### config.mk
export PLATFORM = ihp-sg13g2
export DESIGN_NAME = pipeline_hazard_ctrl
export DESIGN_NICKNAME = d
export VERILOG_FILES = /design/src/rtl/pipe_ctrl_pkg.sv /design/src/rtl/pipeline_hazard_ctrl_sat_counter.sv /design/src/rtl/pipeline_hazard_ctrl.sv
export SDC_FILE = /design/constraint.sdc
export NUM_CORES = 1
export LEC_CHECK = 0
export BUFFER_PORTS_ARGS = -buffer_cell sg13g2_buf_2
export CORE_MARGIN = 25
export CORE_UTILIZATION = 49
export CTS_CLUSTER_SIZE = 5
export DETAILED_ROUTE_END_ITERATION = 6
export MAX_ROUTING_LAYER = Metal4
export PLACE_DENSITY = 0.79
export SLEW_MARGIN = 25
export SYNTH_ARGS = -nofsm -noshare
export SYNTH_HDL_FRONTEND = slang
export SYNTH_HIERARCHICAL = 1
export SYNTH_SLANG_ARGS = --single-unit
### constraint.sdc
create_clock -name clk -period 1.79 [get_ports clk]
set_input_delay 0.537 -clock clk [delete_from_list [all_inputs] [get_ports clk]]
set_output_delay 0.537 -clock clk [all_outputs]
set_load 0.02 [all_outputs]
### src/rtl/pipe_ctrl_pkg.sv
// Shared definitions for the pipeline stall/flush sequencer: FSM encodings and
// the control-output bundle consumed by the ID-stage control-zeroing mux.
package pipe_ctrl_pkg;

  typedef enum logic [1:0] {
    RUN        = 2'd0,
    LOAD_STALL = 2'd1,
    MEM_WAIT   = 2'd2
  } state_e;

  localparam int unsigned ZERO_REG = 0;

  // Field order here is the bit order the ID control-zeroing mux expects.
  typedef struct packed {
    logic pc_write;
    logic ifid_write;
    logic ifid_flush;
    logic flush_signal;
    logic exmem_hold;
  } ctrl_t;

  localparam ctrl_t CTRL_RUN    = '{pc_write: 1'b1, ifid_write: 1'b1, ifid_flush: 1'b0, flush_signal: 1'b0, exmem_hold: 1'b0};
  localparam ctrl_t CTRL_FREEZE = '{pc_write: 1'b0, ifid_write: 1'b0, ifid_flush: 1'b0, flush_signal: 1'b0, exmem_hold: 1'b1};
  localparam ctrl_t CTRL_BRANCH = '{pc_write: 1'b1, ifid_write: 1'b0, ifid_flush: 1'b1, flush_signal: 1'b1, exmem_hold: 1'b0};
  localparam ctrl_t CTRL_BUBBLE = '{pc_write: 1'b0, ifid_write: 1'b0, ifid_flush: 1'b0, flush_signal: 1'b1, exmem_hold: 1'b0};
  localparam ctrl_t CTRL_JUMP   = '{pc_write: 1'b1, ifid_write: 1'b0, ifid_flush: 1'b1, flush_signal: 1'b0, exmem_hold: 1'b0};
  localparam ctrl_t CTRL_RESET  = '{pc_write: 1'b0, ifid_write: 1'b0, ifid_flush: 1'b1, flush_signal: 1'b1, exmem_hold: 1'b0};

endpackage

### src/rtl/pipeline_hazard_ctrl_sat_counter.sv
// Saturating up-counter with asynchronous reset; used for the stall and
// flush statistics.
module sat_counter #(
  parameter int W = 16
) (
  input  logic         clk,
  input  logic         rst,
  input  logic         inc,
  output logic [W-1:0] count
);

  logic [W-1:0] count_q;
  logic [W-1:0] count_d;

  always_comb begin
    count_d = count_q;
    if (inc && (count_q != {W{1'b1}})) begin
      count_d = count_q + 1'b1;
    end
  end

  always_ff @(posedge clk or posedge rst) begin
    if (rst) begin
      count_q <= '0;
    end else begin
      count_q <= count_d;
    end
  end

  assign count = count_q;

endmodule

### src/rtl/pipeline_hazard_ctrl.sv
// Stall/flush sequencer for the 5-stage pipeline: load-use bubbles, branch and
// jump squashes, data-memory wait freezes, plus statistics and timeout flag.
module pipeline_hazard_ctrl
  import pipe_ctrl_pkg::*;
#(
  parameter int REG_W             = 5,
  parameter int LOAD_STALL_CYCLES = 1,
  parameter int CNT_W             = 16,
  parameter int TIMEOUT           = 255
) (
  input  logic             clk,
  input  logic             rst,
  input  logic             idex_mem_read,
  input  logic [REG_W-1:0] idex_rt,
  input  logic [REG_W-1:0] ifid_rs,
  input  logic [REG_W-1:0] ifid_rt,
  input  logic             ifid_uses_rt,
  input  logic             id_jump,
  input  logic             ex_branch_taken,
  input  logic             dmem_req,
  input  logic             dmem_ready,
  output logic             pc_write,
  output logic             ifid_write,
  output logic             ifid_flush,
  output logic             flush_signal,
  output logic             exmem_hold,
  output logic [CNT_W-1:0] stall_count,
  output logic [CNT_W-1:0] flush_count,
  output logic             mem_timeout,
  output logic [1:0]       state
);

  localparam int WAIT_W = $clog2(TIMEOUT + 1);
  localparam int DCNT_W = $clog2(LOAD_STALL_CYCLES + 1);

  state_e            state_q, state_d;
  logic [WAIT_W-1:0] wait_cnt_q, wait_cnt_d;
  logic [DCNT_W-1:0] dcnt_q, dcnt_d;
  logic              mem_timeout_q, mem_timeout_d;
  ctrl_t             ctrl;
  ctrl_t             ctrl_out;
  logic              stall_inc;
  logic              flush_inc;
  logic              hz;
  logic              mem_stall;
  logic              run_rules;

  assign hz = idex_mem_read && (idex_rt != REG_W'(ZERO_REG)) &&
              ((idex_rt == ifid_rs) || (ifid_uses_rt && (idex_rt == ifid_rt)));
  assign mem_stall = dmem_req && !dmem_ready;

  always_comb begin
    state_d       = state_q;
    wait_cnt_d    = wait_cnt_q;
    dcnt_d        = dcnt_q;
    ctrl          = CTRL_RUN;
    stall_inc     = 1'b0;
    flush_inc     = 1'b0;
    run_rules     = 1'b0;

    case (state_q)
      RUN: begin
        if (mem_stall) begin
          ctrl       = CTRL_FREEZE;
          state_d    = MEM_WAIT;
          wait_cnt_d = WAIT_W'(1);
        end else begin
          run_rules = 1'b1;
        end
      end
      LOAD_STALL: begin
        // EX holds a bubble here, so a branch-taken indication is stale.
        if (mem_stall) begin
          ctrl = CTRL_FREEZE;
        end else begin
          ctrl      = CTRL_BUBBLE;
          stall_inc = 1'b1;
          dcnt_d    = dcnt_q - 1'b1;
          if (dcnt_q <= DCNT_W'(1)) begin
            state_d = RUN;
          end
        end
      end
      MEM_WAIT: begin
        if (!dmem_ready) begin
          ctrl = CTRL_FREEZE;
          if (wait_cnt_q != WAIT_W'(TIMEOUT)) begin
            wait_cnt_d = wait_cnt_q + 1'b1;
          end
        end else begin
          run_rules = 1'b1;
        end
      end
      default: begin
        ctrl    = CTRL_FREEZE;
        state_d = RUN;
      end
    endcase

    if (run_rules) begin
      state_d = RUN;
      if (ex_branch_taken) begin
        ctrl      = CTRL_BRANCH;
        flush_inc = 1'b1;
      end else if (hz) begin
        ctrl      = CTRL_BUBBLE;
        stall_inc = 1'b1;
        if (LOAD_STALL_CYCLES > 1) begin
          state_d = LOAD_STALL;
          dcnt_d  = DCNT_W'(LOAD_STALL_CYCLES - 1);
        end
      end else if (id_jump) begin
        ctrl      = CTRL_JUMP;
        flush_inc = 1'b1;
      end
    end

    mem_timeout_d = mem_timeout_q ||
                    ((state_d == MEM_WAIT) && (wait_cnt_d == WAIT_W'(TIMEOUT)));

    ctrl_out = rst ? CTRL_RESET : ctrl;
  end

  always_ff @(posedge clk or posedge rst) begin
    if (rst) begin
      state_q       <= RUN;
      wait_cnt_q    <= '0;
      dcnt_q        <= '0;
      mem_timeout_q <= 1'b0;
    end else begin
      state_q       <= state_d;
      wait_cnt_q    <= wait_cnt_d;
      dcnt_q        <= dcnt_d;
      mem_timeout_q <= mem_timeout_d;
    end
  end

  sat_counter #(.W(CNT_W)) u_stall_cnt (
    .clk   (clk),
    .rst   (rst),
    .inc   (stall_inc),
    .count (stall_count)
  );

  sat_counter #(.W(CNT_W)) u_flush_cnt (
    .clk   (clk),
    .rst   (rst),
    .inc   (flush_inc),
    .count (flush_count)
  );

  assign pc_write     = ctrl_out.pc_write;
  assign ifid_write   = ctrl_out.ifid_write;
  assign ifid_flush   = ctrl_out.ifid_flush;
  assign flush_signal = ctrl_out.flush_signal;
  assign exmem_hold   = ctrl_out.exmem_hold;
  assign mem_timeout  = mem_timeout_q;
  assign state        = state_q;

endmodule

; ---- Word level (Yosys, flattened, before mapping)
; Index checks and enable logic that the tools add are counted.
[totals]
ff_bits = 43
inputBits = 23
word_cells = 57
[classes]
addsub = 3
n_eq_ne = 9
mux = 28
reduce_logical = 12
[op_table]
columns = operator, n
row1 = 2-to-1 mux 5 bit, 7
row2 = "adder 16 x 1 -> 16 bit, second input constant", 2
row3 = "inequality test 16 bit, second input constant", 2
row4 = 2-to-1 mux 8 bit, 3
row5 = case mux 8 bit (2 select lines), 1
row6 = case mux 5 bit (3 select lines), 1
row7 = equality test 5 bit, 2
row8 = 2-to-1 mux 1 bit, 10
row9 = "adder 8 x 1 -> 8 bit, second input constant", 1
row10 = "equality test 8 bit, second input constant", 1
row11 = 2-to-1 mux 2 bit, 4
row12 = "inequality test 8 bit, second input constant", 1
row13 = logical AND 1 bit, 7
row14 = case mux 2 bit (3 select lines), 1
row15 = nonzero test 5 bit, 1
row16 = "equality test 2 bit, second input constant", 2
row17 = "equality test 2 x 1 -> 1 bit, second input constant", 1
row18 = zero test 2 bit, 1
row19 = logical OR 1 bit, 2
row20 = case mux 1 bit (2 select lines), 1
row21 = zero test 1 bit, 1

; ---- Longest topological paths before layout
; Gate-level depths: netlist of the first run.
[depth]
depth_word = 9
depth_mapped = 9
depth_no_buf = 9

; ---- Hierarchy
; The synthesis of the first run kept the hierarchy.
[by_module_without_submodules]
columns = module, n_inst, cells_per_inst, area_per_inst_um2
row1 = sat_counter, 2, 76, 1386.2
row2 = pipeline_hazard_ctrl, 1, 107, 1475.0

; ---- Worst setup path before layout of the first run
; No wires, ideal clock.
[synth_timing]
path_kind = input port to flip-flop
start = in idex_rt[3]
end = reg u_stall_cnt.count_q[10], in the netlist u_stall_cnt/count[10]
setup_time_ns = 0.125
arrival_ns = 1.802
required_time_ns = 1.665
path_slack_ns = -0.137
cell_stages = 9
path_buffers = 0
path_cell_list = xor2_1 nor4_1 a22oi_1 or3_1 a21oi_1 nand4_1 nor2_2 nand4_1 xnor2_1
[synth_between]
elab_chain_cells = 8
elab_cells_between_ends = 11
classes_between = 2 x eq/ne / 3 x mux / 6 x reduce/logical
[synth_rtl]
columns = item, line
row1 = start: declaration, pipeline_hazard_ctrl.sv:14  ; input logic [REG_W-1:0] idex_rt,
row2 = equality test 5 bit, pipeline_hazard_ctrl.sv:49  ; ((idex_rt == ifid_rs) || (ifid_uses_rt && (idex_rt == ifid_rt)));
row3 = logical AND 1 bit, pipeline_hazard_ctrl.sv:49
row4 = logical OR 1 bit, pipeline_hazard_ctrl.sv:49
row5 = logical AND 1 bit (*), pipeline_hazard_ctrl.sv:48  ; assign hz = idex_mem_read && (idex_rt != REG_W'(ZERO_REG)) &&
row6 = 2-to-1 mux 1 bit (*), pipeline_hazard_ctrl.sv:105  ; end else if (hz) begin
row7 = 2-to-1 mux 1 bit (*), pipeline_hazard_ctrl.sv:102  ; if (ex_branch_taken) begin
row8 = 2-to-1 mux 1 bit (*), pipeline_hazard_ctrl.sv:100  ; if (run_rules) begin
row9 = via stall_inc, pipeline_hazard_ctrl.sv:42  ; logic stall_inc;
row10 = logical AND 1 bit (*), pipeline_hazard_ctrl_sat_counter.sv:17  ; if (inc && (count_q != {W{1'b1}})) begin
row11 = end signal: assignment, pipeline_hazard_ctrl_sat_counter.sv:26  ; count_q <= count_d;
row12 = end: declaration, pipeline_hazard_ctrl_sat_counter.sv:12  ; logic [W-1:0] count_q;
; Mark *: on every way through the listed nets, which the timed path passes. The rest lies on a longest branch.
; A chain may end at the register's enable or synchronous reset.

; ---- Worst setup path after layout of the first run
[layout_timing]
start = in idex_rt[0]
end = out pc_write
[layout_between]
elab_chain_cells = 8
elab_cells_between_ends = 11
classes_between = 2 x eq/ne / 4 x mux / 5 x reduce/logical
[layout_rtl]
columns = item, line
row1 = equality test 5 bit, pipeline_hazard_ctrl.sv:49
row2 = logical AND 1 bit, pipeline_hazard_ctrl.sv:49
row3 = logical OR 1 bit, pipeline_hazard_ctrl.sv:49
row4 = logical AND 1 bit (*), pipeline_hazard_ctrl.sv:48
row5 = 2-to-1 mux 5 bit (*), pipeline_hazard_ctrl.sv:105
row6 = 2-to-1 mux 5 bit (*), pipeline_hazard_ctrl.sv:102
row7 = 2-to-1 mux 5 bit (*), pipeline_hazard_ctrl.sv:100
row8 = 2-to-1 mux 5 bit (*), pipeline_hazard_ctrl.sv:121  ; ctrl_out = rst ? CTRL_RESET : ctrl;
row9 = end: declaration, pipeline_hazard_ctrl.sv:22  ; output logic pc_write,
; Every way passes the cells marked *; elsewhere a longest branch is shown, timed or not.

==> run summary, run 1 <==
Setup WS post-layout - -0.153 ns
worst path bufs/invs - 3
Comb power frac - 17.9%
Seq cells post-synth - 43
die area - 20,500 sq um
Fin Hold WS - 0.285 ns
crit share post-route - 109%
Die Ht - 143 um
synth unique cells - 28
drt drc - 0
First-pass DRT Iterations - 4
gpl congestion - 0.629
WL/cell - 24.9 um
grt ovf - 0
Hold-fix buffers, CTS - 0
H-tree depth - 3
Mapped Area - 4250 sq um
sequential fraction of the synthesis area - 49.6%
Final min period - 1.94 ns
ant diodes - 0
Leakage - 213 nW
worst endpoint required time - 1.25 ns
Detail Placement HPWL - 7030 um
vias post-DR - 2,232
largest buffer count on any clock path - 2
CTS Buf Count - 9
slew margin rel. - 85.6%
total power - 2.43 mW
FMAX - 0.515 GHz
internal power - 1.87 mW
setup violators final - 26
Final Skew - 0.00681 ns
worst-path cell chain - buf_2 -> xor2_1 -> nor3_2 -> a22oi_1 -> or3_1 -> buf_1 -> and2_1 -> buf_8
vias in the first global route - 2,162
actual slew at the worst max-slew pin - 0.361 ns
Reg clk slew, reported paths - 0.04 ns
Place WS - -0.249 ns
initial antenna violation count - 0
Worst path max stage delay - 0.19 ns
die span in x - 143 um
Hold Crit Class - flip-flop to flip-flop
final hold violation count - 0
max-cap viol count - 0
Worst-Skew Late Latency - 0.23 ns
max-fanout violation count - 0
vias per cell - 6.00
Crit Path Class - primary input to output port
failing checks - setup timing
Rows - 24
total track usage - 8.59%
VDD IR max - 3.42 mV
Ys Warns - 5
Starting Density - 50.5%
layout cell share with drive strength beyond 1 - 27.2%
area growth from synthesis to layout - 30.2%
1st-iter DRT viols - 182
Syn Area/Cell - 16.4 sq um
clk sinks - 43
switching share of power - 23.2%
Total Nets Final - 392
DRT antenna net count - 0
critical path's slowest cell - or3_1
pins over their slew limit - 0
Routed WL - 9250 um
first-pass GRT wire length - 13,700 um
PD cells - 439 nW/um^2
Core Region - 8400 sq um
CP Max Fanout - 3
CTS tree - built
crit start category - primary input
clock root buffer - buf_4
Top Ports - 63
CP top delay family - simple AND/OR/NAND/NOR gates
status - finished with violations
Sequential Power Share - 65.4%
CP endpoint kind - output port
port bufs - 62
Final TNS setup - -1.72 ns
switching pwr - 0.564 mW
syn_nets - 282
tap cells - 0
RSZ-0062 raised after global routing - true
worst path arrival time - 1.41 ns
largest net degree at the start of global routing - 9
Cells after Synth - 259
Clk network pwr share - 16.7%
==> registers in the layout (all words and copies together), names as in the netlist <==
signal and flops:
mem_timeout 1, state 2, u_flush_cnt/count 16, u_stall_cnt/count 16, wait_cnt_q 8
==> cell usage after synthesis, drive strengths merged <==
| library cell | count | area [sq um] |
|---|---|---|
| dfrbpq | 43 | 2110 |
| a21oi | 24 | 218 |
| nand2 | 21 | 160 |
| nand4 | 19 | 207 |
| o21ai | 18 | 163 |
| nor2 | 17 | 131 |
| nand3 | 15 | 136 |
| inv | 14 | 76.2 |
| xnor2 | 13 | 189 |
| and2 | 12 | 109 |
| nor3 | 10 | 90.7 |
| xor2 | 9 | 131 |
| nor2b | 8 | 72.6 |
| mux2 | 6 | 109 |
| nand2b | 5 | 45.4 |
| nor4 | 5 | 54.4 |
| a21o | 3 | 38.1 |
| a22oi | 3 | 32.5 |
| buf | 3 | 32.7 |
| or3 | 3 | 38.1 |
| a221oi | 2 | 29.0 |
| and3 | 2 | 25.4 |
| or4 | 2 | 29.0 |
| and4 | 1 | 14.5 |
| or2 | 1 | 10.9 |
==> through the flow <==
step           instances  util, %  area, sq um
5_1_grt              372     65.8         5530
3_5_place_dp         347     59.8         5030
6_report             372     65.8         5530
4_1_cts              364     63.6         5350
2_1_floorplan        259        -         4270
3_3_place_gp         347     59.8         5030
==> logic make-up after synthesis <==
family          count (synthesis)  synth area share [%]
xor+xnor                       22                  7.52
flops                          43                  49.6
simple gates                  121                  26.4
buf+inv                        17                  2.56
mux                             6                  2.56
compound gates                 50                  11.3
==> routing by layer <==
layer   vias up  wire length, um  GRT usage, %
Metal1     1179                -             -
Metal2      987             5410          17.0
Metal3       66             3520          8.71
Metal4        0              317             0
Metal5        -                0             -
==> layout by cell type (no fill, tap or decap), drive strengths merged <==
master	count
a21o	3
a21oi	24
a221oi	2
a22oi	3
and2	12
and3	2
and4	1
buf	111
dfrbpq	43
inv	19
mux2	6
nand2	21
nand2b	5
nand3	15
nand4	19
nor2	17
nor2b	8
nor3	10
nor4	5
o21ai	18
or2	1
or3	3
or4	2
xnor2	13
xor2	9
==> area by class of cell <==
cell class | instances | area [sq um]
multi-input combinational | 199 | 2120
inverter | 14 | 76.2
sequential | 43 | 2110
fill | 427 | 2870
timing repair buffer | 102 | 1070
clock buffer | 9 | 131
clock inverter | 5 | 27.2
==> power by group through the flow <==
stage | Clock, mW | Combinational (mW) | Sequential, mW
after global routing | 0.454 | 0.478 | 1.61
after floorplan | 0 | 0.165 | 1.64
after detailed placement | 0 | 0.408 | 1.60
after CTS | 0.420 | 0.426 | 1.59
after global placement | 0 | 0.401 | 1.60
final | 0.407 | 0.434 | 1.59
==> timing repair <==
item,in CTS,in global routing
setup buffers,3,8
setup endpoints to repair,6,27
pin swaps,9,17
gates resized for setup,14,17
==> path summary, 6_finish.rpt <==
kind                             startpoint  slack [ns]  cells after the start               endpoint
worst max register to register     state[1]        0.28                      9  u_flush_cnt/count[14]
min in group asynchronous               rst        0.58                      2   u_flush_cnt/count[5]
max in group asynchronous               rst        0.78                      4          wait_cnt_q[2]
worst max-delay path             idex_rt[0]       -0.15                      8               pc_write
worst min register to register  mem_timeout        0.28                      1            mem_timeout
worst min-delay path            mem_timeout        0.28                      1            mem_timeout
No activity file was read; power rests on OpenSTA's default activity.
==> run 2: changes to the inputs <==
--- a/config.mk
+++ b/config.mk
@@ -10,6 +10,7 @@
 export CORE_UTILIZATION = 49
 export CTS_CLUSTER_SIZE = 5
 export DETAILED_ROUTE_END_ITERATION = 6
+export GPL_TIMING_DRIVEN = 0
 export MAX_ROUTING_LAYER = Metal4
 export PLACE_DENSITY = 0.79
 export SLEW_MARGIN = 25
==> run summary, run 2 (synthesis gave the netlist of run 1 again) <==
tap cells - 0 (unchanged)
crit start category - primary input
Leakage - 213 nW (-0.19%)
Hold-fix buffers, CTS - 0 (unchanged)
Routed WL - 9420 um (+1.9%)
max-fanout violation count - 0 (unchanged)
largest buffer count on any clock path - 2 (unchanged)
commonest non-fill, non-tap cells in the layout - 59 x buf_2, 43 x dfrbpq_1, 21 x buf_1
initial antenna violation count - 0 (unchanged)
worst-path cell chain - buf_16 -> xor2_1 -> nor3_2 -> a22oi_1 -> buf_1 -> o21ai_1 -> nor4_2 -> buf_2
area growth from synthesis to layout - 32.3%
worst path bufs/invs - 3 (unchanged)
clock root buffer - buf_4
slew margin rel. - 87.2% (+1.6 points)
commonest non-fill, non-tap cell in the layout - buf_2
actual slew at the worst max-slew pin - 0.321 ns (-0.0396 ns)
die area - 20,500 sq um (unchanged)
Setup WS post-layout - -0.167 ns (-0.0142 ns)
internal power - 1.88 mW (+0.55%)
Hold Crit Class - flip-flop to flip-flop
Detail Placement HPWL - 6780 um (-3.6%)
first-pass GRT wire length - 13,900 um (+2.1%)
Clk network pwr share - 16.7% (about the same)
Place WS - -0.402 ns (-0.153 ns)
placed cell area - 4890 sq um (-2.8%)
Worst-Skew Late Latency - 0.23 ns (about the same)
CP top delay family - buffers and inverters
clk sinks - 43 (unchanged)
max-cap viol count - 0 (unchanged)
vias in the first global route - 2,201 (+1.8%)
vias post-DR - 2,312 (+3.6%)
Die Ht - 143 um (unchanged)
Top Ports - 63 (unchanged)
WL/cell - 25.7 um (+3.6%)
dpl cells - 329 (-5.2%)
Rows - 24 (unchanged)
ant diodes - 0 (unchanged)
switching share of power - 23.5% (+0.23 points)
CTS tree - built
DRT antenna net count - 0 (unchanged)
port bufs - 62 (unchanged)
First-pass DRT Iterations - 4 (unchanged)
drt drc - 0 (unchanged)
Comb power frac - 18.5% (+0.6 points)
CP Max Fanout - 3 (unchanged)
FMAX - 0.511 GHz (-0.72%)
critical path's slowest cell - nor4_2
worst path arrival time - 1.42 ns (about the same)
PD cells - 436 nW/um^2 (-0.71%)
Final TNS setup - -1.98 ns (-0.261 ns)
H-tree depth - 3 (unchanged)
worst endpoint required time - 1.25 ns (about the same)
largest net degree at the start of global routing - 9 (unchanged)
Total Nets Final - 386 (-1.5%)
Worst path max stage delay - 0.15 ns (-0.04 ns)
Finished Layout Cells - 366 (-1.6%)
post-route cell area - 5620 sq um (+1.6%)
die span in x - 143 um (unchanged)
vias per cell - 6.32 (+5.3%)
1st-iter DRT viols - 145 (-20%)
Core Region - 8400 sq um (unchanged)
VDD IR max - 5.08 mV (+48%)
Starting Density - 50.5% (unchanged)
total track usage - 8.57% (-0.014 points)
pins over their slew limit - 0 (unchanged)
Sequential Power Share - 64.9% (-0.5 points)
Final Skew - 0.00658 ns (-0.000230 ns)
status - finished with violations
crit share post-route - 109% (+0.79 points)
failing checks - setup timing
Crit Path Class - primary input to output port
grt ovf - 0 (unchanged)
layout cell share with drive strength beyond 1 - 30.1% (+2.9 points)
Final min period - 1.96 ns (+0.0142 ns)
R2R Setup Slk - 0.24 ns (-0.04 ns)
setup violators final - 27 (+3.8%)
gpl congestion - 0.648 (+3.1%)
RSZ-0062 raised after global routing - true
CP endpoint kind - output port
final hold violation count - 0 (unchanged)
Reg clk slew, reported paths - 0.04 ns (about the same)
CTS Buf Count - 9 (unchanged)
switching pwr - 0.575 mW (+1.9%)
## run 2: cell count changes in the layout (fill, tap and decap cells not counted), sizes merged
cell,before,now
buf,111,105
## run 2: worst paths after layout
path                        startpoint                     to  depth (start not counted)
setup / recovery            idex_rt[0]             ifid_write                          8
hold / removal             mem_timeout            mem_timeout                          1
setup reg to reg              state[1]  u_flush_cnt/count[15]                         10
hold reg to reg            mem_timeout            mem_timeout                          1
max in group asynchronous          rst   u_stall_cnt/count[9]                          4
min in group asynchronous          rst  u_stall_cnt/count[14]                          2
## run 2: stage by stage
| stage | hold slack, ns | power, mW | utilization [%] |
|---|---|---|---|
| after global routing | 0.298 | 2.56 | 66.9 |
| after detailed placement | 0.277 | 2.00 | 58.1 |
| after CTS | 0.288 | 2.43 | 63.9 |
| after floorplan | 0.283 | 1.81 | - |
| after global placement | 0.274 | 1.98 | 57.4 |
| final | 0.287 | 2.45 | 66.9 |
## run 2: layer usage
layer / GRT usage (%) / wire, um
Metal2: 17.2 / 5610
Metal3: 8.55 / 3610
Metal4: 0 / 195
Metal5: - / 0
## run 2: area by class of cell
type | instances | area, sq um
fill | 407 | 2790
multi-input combinational | 199 | 2140
sequential | 43 | 2110
timing repair buffer | 93 | 1110
clock buffer | 9 | 131
inverter | 14 | 76.2
buffer | 3 | 32.7
clock inverter | 5 | 27.2
## run 2: what timing repair did
action	CTS	global route
setup buffers	13	14
pin swaps	19	16
gates resized for setup	26	22
setup endpoints to repair	22	29
## run 2: power groups by stage
stage                     sequential [mW]  combinational [mW]  clock (mW)
after floorplan                      1.64               0.165           0
after global placement               1.60               0.382           0
after detailed placement             1.60               0.396           0
after CTS                            1.59               0.424       0.419
after global routing                 1.61               0.492       0.454
final                                1.59               0.452       0.409
==> run 3: changes to the inputs <==
--- a/config.mk
+++ b/config.mk
@@ -6,13 +6,13 @@
 export NUM_CORES = 1
 export LEC_CHECK = 0
 export BUFFER_PORTS_ARGS = -buffer_cell sg13g2_buf_2
-export CORE_MARGIN = 25
-export CORE_UTILIZATION = 49
+export CORE_MARGIN = 18
+export CORE_UTILIZATION = 54
 export CTS_CLUSTER_SIZE = 5
 export DETAILED_ROUTE_END_ITERATION = 6
 export GPL_TIMING_DRIVEN = 0
 export MAX_ROUTING_LAYER = Metal4
-export PLACE_DENSITY = 0.79
+export PLACE_DENSITY = 0.82
 export SLEW_MARGIN = 25
 export SYNTH_ARGS = -nofsm -noshare
 export SYNTH_HDL_FRONTEND = slang
==> constraint.sdc (replaced) <==
create_clock -name clk -period 1.9 [get_ports clk]
set_input_delay 0.57 -clock clk [delete_from_list [all_inputs] [get_ports clk]]
set_output_delay 0.57 -clock clk [all_outputs]
set_load 0.02 [all_outputs]
==> run summary, run 3 (synthesis gave the netlist of run 1 again) <==
status - finished with violations
failing checks - setup timing
die area - 15,500 sq um (-24%)
Detail Placement HPWL - 6430 um (-5.1%)
Total Nets Final - 378 (-2.1%)
PD cells - 417 nW/um^2 (-4.4%)
setup violators final - 9 (-67%)
crit path from - idex_rt[0]
largest buffer count on any clock path - 2 (unchanged)
port bufs - 62 (unchanged)
Setup WS post-layout - -0.105 ns (+0.0624 ns)
Hold-fix buffers, CTS - 0 (unchanged)
pins over their slew limit - 0 (unchanged)
slew margin rel. - 84.5% (-2.7 points)
internal power - 1.76 mW (-6.3%)
final hold violation count - 0 (unchanged)
RSZ-0062 raised after global routing - true
Clk network pwr share - 16.7% (about the same)
switching share of power - 23.0% (-0.43 points)
1st-iter DRT viols - 217 (+50%)
Crit Path Class - primary input to output port
H-tree depth - 3 (unchanged)
Hold Path Stages - 1 (unchanged)
FMAX - 0.499 GHz
clk sinks - 43 (unchanged)
commonest non-fill, non-tap cell in the layout - buf_2
Starting Density - 55.3% (+4.8 points)
Leakage - 179 nW (-16%)
tap cells - 0 (unchanged)
Rows - 23 (-4.2%)
vias per cell - 6.45 (+2.1%)
max-cap viol count - 0 (unchanged)
CTS Buf Count - 9 (unchanged)
Worst-Skew Late Latency - 0.22 ns (about the same)
vias post-DR - 2,309 (-0.13%)
Routed WL - 9040 um (-4.0%)
Reg clk slew, reported paths - 0.04 ns (about the same)
switching pwr - 0.526 mW (-8.5%)
Final Skew - 0.00510 ns (-0.00148 ns)
max-fanout violation count - 0 (unchanged)
worst endpoint required time - 1.33 ns (+0.08 ns)
First-pass DRT Iterations - 4 (unchanged)
Final Core Density - 71.3% (+4.5 points)
vias in the first global route - 2,146 (-2.5%)
Sequential Power Share - 65.5% (+0.6 points)
worst path arrival time - 1.43 ns (about the same)
WL/cell - 25.3 um (-1.9%)
area growth from synthesis to layout - 29.0%
CP endpoint kind - output port
CTS tree - built
Critical R2R Launch - state[1]
RR Endpoint - u_flush_cnt/count[10]
R2R depth - 9 (-1)
largest net degree at the start of global routing - 9 (unchanged)
Die Ht - 125 um (-13%)
clock root buffer - buf_4
commonest non-fill, non-tap cells in the layout - 58 x buf_2, 43 x dfrbpq_1, 22 x a21oi_1
initial antenna violation count - 0 (unchanged)
grt ovf - 0 (unchanged)
total track usage - 10.5% (+2.0 points)
layout cell share with drive strength beyond 1 - 27.1% (-3.0 points)
Comb power frac - 17.8% (-0.7 points)
DRT antenna net count - 0 (unchanged)
Fin Hold WS - 0.284 ns (-0.00301 ns)
Core Region - 7680 sq um (-8.6%)
crit share post-route - 106%
Setup crit end - ifid_write
Final min period - 2.00 ns
die span in x - 125 um (-13%)
first-pass GRT wire length - 13,300 um (-4.3%)
gpl congestion - 0.647 (-0.17%)
Final TNS setup - -0.466 ns (+1.51 ns)
ant diodes - 0 (unchanged)
actual slew at the worst max-slew pin - 0.390 ns (+0.0687 ns)
Top Ports - 63 (unchanged)
crit start category - primary input
CP Max Fanout - 3 (unchanged)
Hold Crit Class - flip-flop to flip-flop
drt drc - 0 (unchanged)
R2R Setup Slk - 0.28 ns (+0.04 ns)
VDD IR max - 4.08 mV (-20%)
## run 3: area by class of cell
cell class                      instances  area [sq um]
Buffer                                  3          32.7
Fill cell                             334          2200
Clock buffer                            9           131
Inverter                               14          76.2
Timing Repair Buffer                   85          1020
Multi-Input combinational cell        199          2090
Sequential cell                        43          2110
Clock inverter                          5          27.2
## run 3: power groups by stage
stage | registers [mW] | logic (mW) | clock network (mW)
after floorplan | 1.55 | 0.154 | 0
after global placement | 1.51 | 0.352 | 0
after detailed placement | 1.51 | 0.364 | 0
after CTS | 1.50 | 0.384 | 0.392
after global routing | 1.52 | 0.438 | 0.426
final | 1.50 | 0.406 | 0.381
## run 3: repair_timing
item | in CTS | in global routing
gates resized for setup | 15 | 21
setup buffers | 5 | 10
endpoints found under the setup margin | 20 | 23
pin swaps | 12 | 22
## run 3: worst min path at each step
stage	start	to	slack [ns]
final	mem_timeout	mem_timeout	0.28
after CTS	mem_timeout	mem_timeout	0.29
after global routing	mem_timeout	mem_timeout	0.31
after floorplan	wait_cnt_q[7]	wait_cnt_q[7]	0.28
after detailed placement	mem_timeout	mem_timeout	0.28
after global placement	mem_timeout	mem_timeout	0.27
## run 3: stage by stage
step | power (mW) | instance area [sq um] | setup slack, ns | std cells
final | 2.28 | 5480 | -0.105 | 358
after global routing | 2.38 | 5480 | -0.183 | 358
after CTS | 2.27 | 5230 | -0.0847 | 348
after detailed placement | 1.87 | 4870 | -0.451 | 329
after global placement | 1.86 | 4820 | -0.288 | 321
after floorplan | 1.70 | 4250 | 0.0160 | 259
## run 3: worst max-delay path, stage by stage
cell     delay [ns]
buf_8          0.05
xor2_1         0.15
nor3_2         0.06
a22oi_1        0.12
buf_2          0.11
o21ai_1        0.06
nor4_1         0.16
buf_2          0.14
## run 3: metal layers
layer / vias up / track usage [%] / wire length [um]
Metal5: - / - / 0
Metal4: 0 / 0 / 336
Metal3: 69 / 10.3 / 3510
Metal2: 1088 / 21.3 / 5200
Metal1: 1152 / - / -
